File: config.mk
export PLATFORM = ihp-sg13g2
export DESIGN_NAME = i2c_target
export DESIGN_NICKNAME = d
export VERILOG_FILES = /design/src/rtl/i2c_target.sv
export SDC_FILE = /design/constraint.sdc
export NUM_CORES = 1
export LEC_CHECK = 0
export BUFFER_PORTS_ARGS = -buffer_cell sg13g2_buf_1
export CAP_MARGIN = 10
export CORE_UTILIZATION = 40
export CTS_CLUSTER_DIAMETER = 50
export DETAILED_ROUTE_END_ITERATION = 12
export PLACE_DENSITY_LB_ADDON = 0.3
export SYNTH_ARGS = -nofsm -noshare
export SYNTH_HDL_FRONTEND = slang
export SYNTH_SLANG_ARGS = --single-unit
File: constraint.sdc
create_clock -name clk -period 3.11 [get_ports clk]
set_clock_uncertainty 0.2 [all_clocks]
set_input_delay 0.4665 -clock clk [delete_from_list [all_inputs] [get_ports clk]]
set_output_delay 0.4665 -clock clk [all_outputs]
set_load 0.01 [all_outputs]
File: src/rtl/i2c_target.sv
// I2C target with a 4 x 8-bit register file.
// Write: START, addr+W, pointer, data... STOP. Read: START, addr+R, data... NACK, STOP.
// SCL/SDA are oversampled on clk; SDA drive only moves on synced SCL falling edges.
`timescale 1ns/1ps
module i2c_target #(
  parameter logic [6:0]  DEV_ADDR = 7'h50,
  parameter logic [31:0] RST_VAL  = 32'h0000_0000
) (
  input  logic        clk,
  input  logic        rst,
  input  logic        scl_i,
  input  logic        sda_i,
  output logic        sda_oe,
  output logic [31:0] regs,
  output logic        wr_valid,
  output logic [1:0]  wr_addr,
  output logic [7:0]  wr_data,
  output logic        busy
);

  typedef enum logic [3:0] {
    IDLE, ADDR, ADDR_ACK, PTR, PTR_ACK, WDATA, WDATA_ACK, RDATA, RDATA_ACK
  } state_t;

  // [0],[1] form the synchronizer; [2] is the delayed copy used for edges
  logic [2:0]      r_scl_s, r_sda_s;
  state_t          r_state, w_state_nxt;
  logic [3:0]      r_cnt, w_cnt_nxt;
  logic [7:0]      r_shift, w_shift_nxt;
  logic [1:0]      r_ptr, w_ptr_nxt;
  logic            r_rw, w_rw_nxt;
  logic            r_oe, w_oe_nxt;
  logic [3:0][7:0] r_regs, w_regs_nxt;
  logic            r_wr_valid, w_wr_valid_nxt;
  logic [1:0]      r_wr_addr, w_wr_addr_nxt;
  logic [7:0]      r_wr_data, w_wr_data_nxt;

  logic       w_scl_rise, w_scl_fall, w_start, w_stop;
  logic [7:0] w_byte;

  assign w_scl_rise = r_scl_s[1] & ~r_scl_s[2];
  assign w_scl_fall = ~r_scl_s[1] & r_scl_s[2];
  assign w_start    = r_scl_s[1] & r_scl_s[2] & ~r_sda_s[1] & r_sda_s[2];
  assign w_stop     = r_scl_s[1] & r_scl_s[2] & r_sda_s[1] & ~r_sda_s[2];
  // byte as it stands once the current rising-edge bit is shifted in
  assign w_byte     = {r_shift[6:0], r_sda_s[1]};

  // bus synchronizers; reset to the idle-high bus level
  always_ff @(posedge clk or negedge rst) begin
    if (!rst) begin
      r_scl_s <= 3'b111;
      r_sda_s <= 3'b111;
    end else begin
      r_scl_s <= {r_scl_s[1:0], scl_i};
      r_sda_s <= {r_sda_s[1:0], sda_i};
    end
  end

  // state register
  always_ff @(posedge clk or negedge rst) begin
    if (!rst) r_state <= IDLE;
    else      r_state <= w_state_nxt;
  end

  // next state and datapath; START/STOP override whatever the byte engine is doing
  always_comb begin
    w_state_nxt    = r_state;
    w_cnt_nxt      = r_cnt;
    w_shift_nxt    = r_shift;
    w_ptr_nxt      = r_ptr;
    w_rw_nxt       = r_rw;
    w_oe_nxt       = r_oe;
    w_regs_nxt     = r_regs;
    w_wr_valid_nxt = 1'b0;
    w_wr_addr_nxt  = r_wr_addr;
    w_wr_data_nxt  = r_wr_data;
    if (w_stop) begin
      w_state_nxt = IDLE;
      w_oe_nxt    = 1'b0;
    end else if (w_start) begin
      w_state_nxt = ADDR;
      w_cnt_nxt   = 4'd0;
      w_oe_nxt    = 1'b0;
    end else begin
      case (r_state)
        ADDR, PTR, WDATA: begin
          if (w_scl_rise) begin
            w_shift_nxt = w_byte;
            w_cnt_nxt   = r_cnt + 4'd1;
            if (r_cnt == 4'd7) begin
              w_cnt_nxt = 4'd0;
              if (r_state == ADDR) begin
                w_rw_nxt    = w_byte[0];
                w_state_nxt = (w_byte[7:1] == DEV_ADDR) ? ADDR_ACK : IDLE;
              end else if (r_state == PTR) begin
                w_ptr_nxt   = w_byte[1:0];
                w_state_nxt = PTR_ACK;
              end else begin
                w_regs_nxt[r_ptr] = w_byte;
                w_wr_valid_nxt    = 1'b1;
                w_wr_addr_nxt     = r_ptr;
                w_wr_data_nxt     = w_byte;
                w_ptr_nxt         = r_ptr + 2'd1;
                w_state_nxt       = WDATA_ACK;
              end
            end
          end
        end
        // first fall pulls SDA for the ACK slot, second fall ends it
        ADDR_ACK, PTR_ACK, WDATA_ACK: begin
          if (w_scl_fall) begin
            if (!r_oe) begin
              w_oe_nxt = 1'b1;
            end else begin
              w_oe_nxt  = 1'b0;
              w_cnt_nxt = 4'd0;
              if (r_state == ADDR_ACK && r_rw) begin
                w_shift_nxt = r_regs[r_ptr];
                w_oe_nxt    = ~r_regs[r_ptr][7];
                w_state_nxt = RDATA;
              end else if (r_state == ADDR_ACK) begin
                w_state_nxt = PTR;
              end else begin
                w_state_nxt = WDATA;
              end
            end
          end
        end
        // r_cnt counts bits the master has sampled; r_shift[7] is the bit on the bus
        RDATA: begin
          if (w_scl_rise) w_cnt_nxt = r_cnt + 4'd1;
          if (w_scl_fall) begin
            if (r_cnt == 4'd8) begin
              w_oe_nxt    = 1'b0;
              w_cnt_nxt   = 4'd0;
              w_state_nxt = RDATA_ACK;
            end else begin
              w_shift_nxt = {r_shift[6:0], 1'b0};
              w_oe_nxt    = ~r_shift[6];
            end
          end
        end
        // r_cnt==1 marks a received master ACK awaiting the next fall
        RDATA_ACK: begin
          if (w_scl_rise) begin
            if (r_sda_s[1]) begin
              w_state_nxt = IDLE;
            end else begin
              w_ptr_nxt = r_ptr + 2'd1;
              w_cnt_nxt = 4'd1;
            end
          end else if (w_scl_fall && r_cnt == 4'd1) begin
            w_shift_nxt = r_regs[r_ptr];
            w_oe_nxt    = ~r_regs[r_ptr][7];
            w_cnt_nxt   = 4'd0;
            w_state_nxt = RDATA;
          end
        end
        default: ;
      endcase
    end
  end

  // datapath registers
  always_ff @(posedge clk or negedge rst) begin
    if (!rst) begin
      r_cnt      <= 4'd0;
      r_shift    <= 8'd0;
      r_ptr      <= 2'd0;
      r_rw       <= 1'b0;
      r_oe       <= 1'b0;
      r_regs     <= RST_VAL;
      r_wr_valid <= 1'b0;
      r_wr_addr  <= 2'd0;
      r_wr_data  <= 8'd0;
    end else begin
      r_cnt      <= w_cnt_nxt;
      r_shift    <= w_shift_nxt;
      r_ptr      <= w_ptr_nxt;
      r_rw       <= w_rw_nxt;
      r_oe       <= w_oe_nxt;
      r_regs     <= w_regs_nxt;
      r_wr_valid <= w_wr_valid_nxt;
      r_wr_addr  <= w_wr_addr_nxt;
      r_wr_data  <= w_wr_data_nxt;
    end
  end

  assign sda_oe   = r_oe;
  assign regs     = r_regs;
  assign wr_valid = r_wr_valid;
  assign wr_addr  = r_wr_addr;
  assign wr_data  = r_wr_data;
  assign busy     = (r_state != IDLE);

endmodule
==> results of run 1 <==
## kinds of logic (layout without fill, tap and decap cells)
kind of cell,after synthesis,in the layout,synth area share
and+or+nand+nor,107,107,0.153
DFF,68,68,0.523
muxes,64,64,0.207
AOI/OAI and AO/OA,48,48,0.0760
buffers and inverters,30,117,0.0382
xor gates and xnor gates,1,1,0.00228
## Yosys cell counts (all sizes together) (2+ instances only)
library cell	n	area [sq um]
or2	5	45.4
nor2b	6	58.1
nor3	14	149
inv	12	65.3
o21ai	20	181
nand2	20	145
nand2b	9	87.1
nor2	22	160
a221oi	3	43.5
a21o	7	88.9
or3	2	25.4
nand3b	7	88.9
nor4	2	21.8
mux2	56	1020
a22oi	4	43.4
a21oi	14	127
and2	4	36.3
mux4	8	305
dfrbpq	68	3330
nand3	10	90.7
nand4	5	54.4
buf	18	178
## final timing paths
kind	slack (ns)	endpoint	cells after the start
setup / recovery	0.88	regs[11]	8
hold / removal	0.04	r_scl_s[2]	0
setup reg to reg	0.88	regs[11]	8
hold reg to reg	0.04	r_scl_s[2]	0
max in group asynchronous	1.81	regs[9]	4
min in group asynchronous	0.24	regs[6]	1
## report_power, final
group / switching (mW) / total, mW / internal [mW]
logic: 0.189 / 0.348 / 0.159
clock network: 0.248 / 0.647 / 0.398
registers: 0.0466 / 1.30 / 1.25
## per-stage QoR
| stage | power [mW] | hold WS [ns] | cells | cell area, sq um |
|---|---|---|---|---|
| finish | 2.29 | 0.0378 | 405 | 7220 |
| global route | 2.38 | 0.0242 | 405 | 7220 |
| CTS | 2.30 | 0.0292 | 405 | 7220 |
| detailed placement | 1.65 | -0.0158 | 374 | 6730 |
| global placement | 1.65 | -0.0161 | 374 | 6730 |
| floorplan | 1.57 | -0.0164 | 318 | 6370 |
## routing by layer
layer,part of all wire,GRT usage,vias to the layer above
Metal1,-,-,1364
Metal2,0.51,0.158,1304
Metal3,0.48,0.111,32
Metal4,0.012,0,0
Metal5,0,0,-
## worst max-delay path, delay by kind of cell (launching register included)
kind	cells	cell delay, ns
buf+inv	3	0.57
simple gates	4	0.95
flops	1	0.21
mux	1	0.18
## state kept, by name (all words and copies together) (netlist names)
name,cells
regs,32
wr_data,8
r_shift,7
r_cnt,4
r_state,4
r_scl_s,3
r_sda_s,3
r_ptr,2
wr_addr,2
r_rw,1
sda_oe,1
wr_valid,1
## final cells by class
cell class,count,area [sq um]
inverters,12,65.3
repair buffers,76,570
flip-flops and latches,68,3330
clock inverters,12,65.3
fillers,911,8470
clock buffers,17,392
multi-input cells,220,2800
==> impl_results.md, run 1 <==
- Max_cap viols: 0
- Crit-path slowest cell: nand4_1
- Tap Cells: 0
- Post-CTS Setup Inserts: 0
- Crit-path max cell delay: 0.40 ns
- Critical path fanouts, max: 6
- Rel. slew slack: 0.780
- Post-Syn Area: around 0.0064 sq mm
- RSZ-0062 raised after global routing: no
- CTS buffer count: 17
- Detailed Place HPWL: around 9000 um
- Most used cell, CP: buf_1
- Crit path from: r_scl_s[2]
- Final setup viols: 0
- Status: finished, violations left
- # nets final: ~400
- Yosys cell types: 29
- Area grow syn2layout: 13.3%
- Util after Layout: 0.460
- Vias/cell: about 6.7
- Highest-count cells in the layout ignoring fill and taps: buf_1 (74), dfrbpq_1 (68), mux2_1 (56)
- Seq cells post-synth: 68
- Row Count: 33
- GP Congestion: 0.527
- DRT iter0 DRCs: approximately 140
- Most common cell after layout, fill and taps aside: buf_1
- Max Slew Vio Count: 0
- Net Count, Synth: 322
- Top Ports: between 40 and 50
- Worst hold path startpoint: r_scl_s[1]
- CTS HTree Levels: 4
- Starting density of the core: 0.406
- Root Driver: buf_4
- Period minus WS final: roughly 2.2 ns
- Failing checks: fanout limit
- Worst Max-Slew Pin Slew: 0.551 ns
- Die Footprint: 0.0260 sq mm
- Total Neg Setup Slack: 0 ns
- Post-route ant nets: 0
- Synthesis Warnings: 1
- Post-place setup slack: roughly 0.90 ns
- Core box area: 0.0157 sq mm
- First-pass GRT wire length: approximately 19000 um
- WL Metal4: roughly 150 um
- PostCTS Resize Cnt: 0
- Max-fanout violation count: 1
- Setup CP Type: flop to flop
- Sequential fraction of the synthesis area: 0.523
- Worst setup EP type: flop
- Maximum VDD drop: roughly 2.5 mV
- Final Hold Fails: 0
- Largest net degree at the start of global routing: 17
- Drt wl/cell: ~30 um
- Clk buf depth: 2
- Crit-path cells: buf_1 -> nand2b_2 -> nor3_2 -> nand4_1 -> inv_1 -> nand3b_1 -> buf_1 -> mux2_1
- Final WS setup: between 0.8 and 0.9 ns
- WP data arrival: between 2 and 2.5 ns
- Fin crit share: 0.719
- WL final: approximately 12000 um
- Startpoint Class: flop
- First-pass detailed-route iteration total: 4
- DR vias: between 2000 and 3000
- RR Startpoint: r_scl_s[2]
- DR WL Metal3: roughly 5800 um
- Worst EP required: about 3.1 ns
- Post-synthesis cell count: between 300 and 400
- CTS tree: built
- Total grt overflow: 0
- DRC violation count after routing: 0
- Number of global-route vias before repair: 2862
- Worst hold-check path type: flop to flop
- I/O Buffers: 48
- Reg clk slew, reported paths: 0.03 ns
- CTS Sinks: ~70
- Share of layout cells above drive strength 1: 0.0543
- Fmax achieved: between 400 and 500 MHz
- # hold bufs at CTS: 2
- Die width: 161 um
- Leak pwr: between 500 and 600 nW
- Length of routed wiring on Metal2: between 6000 and 7000 um
- Pwr Density: 318 mW/mm^2
- Antenna fix cells: 0
- Syn_area_per_cell: 20.0 sq um
- Die span in y: 161 um
- Worst-Skew Late Latency: approximately 0.33 ns
- Aggregate global-route resource usage: 0.0660
- Initial antenna violation count: 0
- Synth Flop Type: dfrbpq_1
Power figures use the tool's default switching activity.
==> run 2, diff against run 1 <==
clock period = 1.8 ns   (was 3.11 ns; I/O delays follow)
==> impl_results.md, run 2 (synthesis results as in run 1) <==
- Status: finished, violations left
- Failing checks: fanout limit
- RR Startpoint: r_scl_s[2]
- Antenna fix cells: 0 (unchanged)
- Post-place setup slack: 0.127 ns (-0.777 ns)
- Die Footprint: 0.0260 sq mm (unchanged)
- PostCTS Resize Cnt: 0 (unchanged)
- Top Ports: 49 (unchanged)
- I/O Buffers: 48 (unchanged)
- Worst hold-check path type: input port to async pin
- Aggregate global-route resource usage: 0.0657 (-0.000305)
- Most common cell after layout, fill and taps aside: buf_1
- Max reg flops: 32 (unchanged)
- Total Neg Setup Slack: 0 ns (unchanged)
- DRC violation count after routing: 0 (unchanged)
- Worst setup EP type: flop
- Crit-path slowest cell: a221oi_1
- Vias/cell: 6.23 (-6.5%)
- CTS HTree Levels: 4 (unchanged)
- Post-route cell area: 0.00746 sq mm (+3.4%)
- Fin crit share: 0.930 (+0.211)
- FF-to-FF setup slack: 0.13 ns (-0.75 ns)
- GP Congestion: 0.507 (-3.9%)
- Worst EP required: 1.81 ns (-1.31 ns)
- Worst-Skew Late Latency: 0.33 ns (about the same)
- Reg clk slew, reported paths: 0.03 ns (about the same)
- Period minus WS final: 1.67 ns (-0.561 ns)
- RSZ-0062 raised after global routing: no
- # nets final: 424 (+6.3%)
- Final Hold Fails: 0 (unchanged)
- Maximum VDD drop: 5.49 mV (+120%)
- Drt wl/cell: 28.7 um (-4.8%)
- Setup CP Type: flop to flop
- Pwr Density: 535 mW/mm^2 (+68%)
- DRT iter0 DRCs: 138 (-2.1%)
- Reg-to-reg endpoint: r_state[3]
- Startpoint Class: flop
- Row Count: 33 (unchanged)
- WP data arrival: 1.68 ns (-0.56 ns)
- Post-route ant nets: 0 (unchanged)
- Leak pwr: 547 nW (-3.5%)
- DR vias: 2680 (-0.74%)
- Largest net degree at the start of global routing: 17 (unchanged)
- Max Slew Vio Count: 0 (unchanged)
- CTS Sinks: 68 (unchanged)
- Final WS setup: 0.126 ns (-0.749 ns)
- Total grt overflow: 0 (unchanged)
- Final setup viols: 0 (unchanged)
- Crit path from: r_scl_s[2]
- Share of layout cells above drive strength 1: 0.0814 (+0.0271)
- Die width: 161 um (unchanged)
- WL final: 12300 um (+1.1%)
- Crit-path max cell delay: 0.33 ns (-0.07 ns)
- Number of global-route vias before repair: 2836 (-0.91%)
- First-pass GRT wire length: 19200 um (-0.89%)
- Core box area: 0.0157 sq mm (unchanged)
- First-pass detailed-route iteration total: 4 (unchanged)
- Root Driver: buf_4
- Fmax achieved: 598 MHz (+34%)
- DP Area: 0.00693 sq mm (+2.9%)
- Die span in y: 161 um (unchanged)
- Max_cap viols: 0 (unchanged)
- CTS tree: built
- Highest-count cells in the layout ignoring fill and taps: buf_1 (84), dfrbpq_1 (68), mux2_1 (56)
- Worst Max-Slew Pin Slew: 0.357 ns (-0.194 ns)
- Crit-path cells: nand2b_1 -> o21ai_1 -> a221oi_1 -> or4_1 -> mux2_1 -> nor2_1
- Starting density of the core: 0.406 (unchanged)
- Worst r2r path cells: 6 (-2)
- Clk buf depth: 2 (unchanged)
- Rel. slew slack: 0.858 (+0.0773)
- Tap Cells: 0 (unchanged)
- # fillers: 936 (+2.7%)
- Initial antenna violation count: 0 (unchanged)
- Area grow syn2layout: 17.1%
- Detailed Place HPWL: 9190 um (+2.0%)
- Max-fanout violation count: 1 (unchanged)
- CTS buffer count: 17 (unchanged)
- Critical path fanouts, max: 7 (+1)
-- run 2: critical path: cells and delay by family, from the launching register on --
kind	cells	cell delay, ns
AND/OR/NAND/NOR	3	0.49
AO/OA/AOI/OAI	2	0.43
flip-flops	1	0.25
multiplexers	1	0.19
-- run 2: how the worst max path moves through the flow --
stage                 endpoint  cells past startpoint  slack (ns)
finish              r_state[3]                      6        0.13
global route        r_state[2]                      7        0.04
floorplan              regs[1]                      5        0.29
detailed placement  r_state[3]                      6        0.13
CTS                 r_state[3]                      6        0.12
global placement    r_state[3]                      7        0.15
-- run 2: what timing repair did --
action,in CTS,in global routing
endpoints found under the setup margin,0,1
setup buffers,0,2
endpoints found under the hold margin,4,0
hold buffers,4,0
-- run 2: metal layers --
| layer | global-route usage | routed length [um] |
|---|---|---|
| Metal5 | 0 | 0 |
| Metal4 | 0 | 192 |
| Metal3 | 0.103 | 5430 |
| Metal2 | 0.167 | 6710 |
-- run 2: through the flow --
step                      instances  power [mW]  hold WS (ns)  utilization
final                           430        3.99        0.0482        0.476
after floorplan                 318        2.72       -0.0164            -
after global routing            430        4.16        0.0282        0.476
after CTS                       428        4.01        0.0463        0.475
after global placement          395        2.88       -0.0140        0.441
after detailed placement        395        2.88       -0.0144        0.441
-- run 2: layout make-up --
type	instances	area (sq um)	share of cell area
Sequential cell	68	3330	0.446
Multi-Input combinational cell	220	2800	0.375
Timing Repair Buffer	101	813	0.109
Clock buffer	17	392	0.0525
Clock inverter	12	65.3	0.00875
Inverter	12	65.3	0.00875
-- run 2: report_power, final --
part / total (mW) / switching, mW / internal (mW)
clock: 1.12 / 0.427 / 0.688
combinational: 0.632 / 0.331 / 0.300
sequential: 2.24 / 0.0813 / 2.16
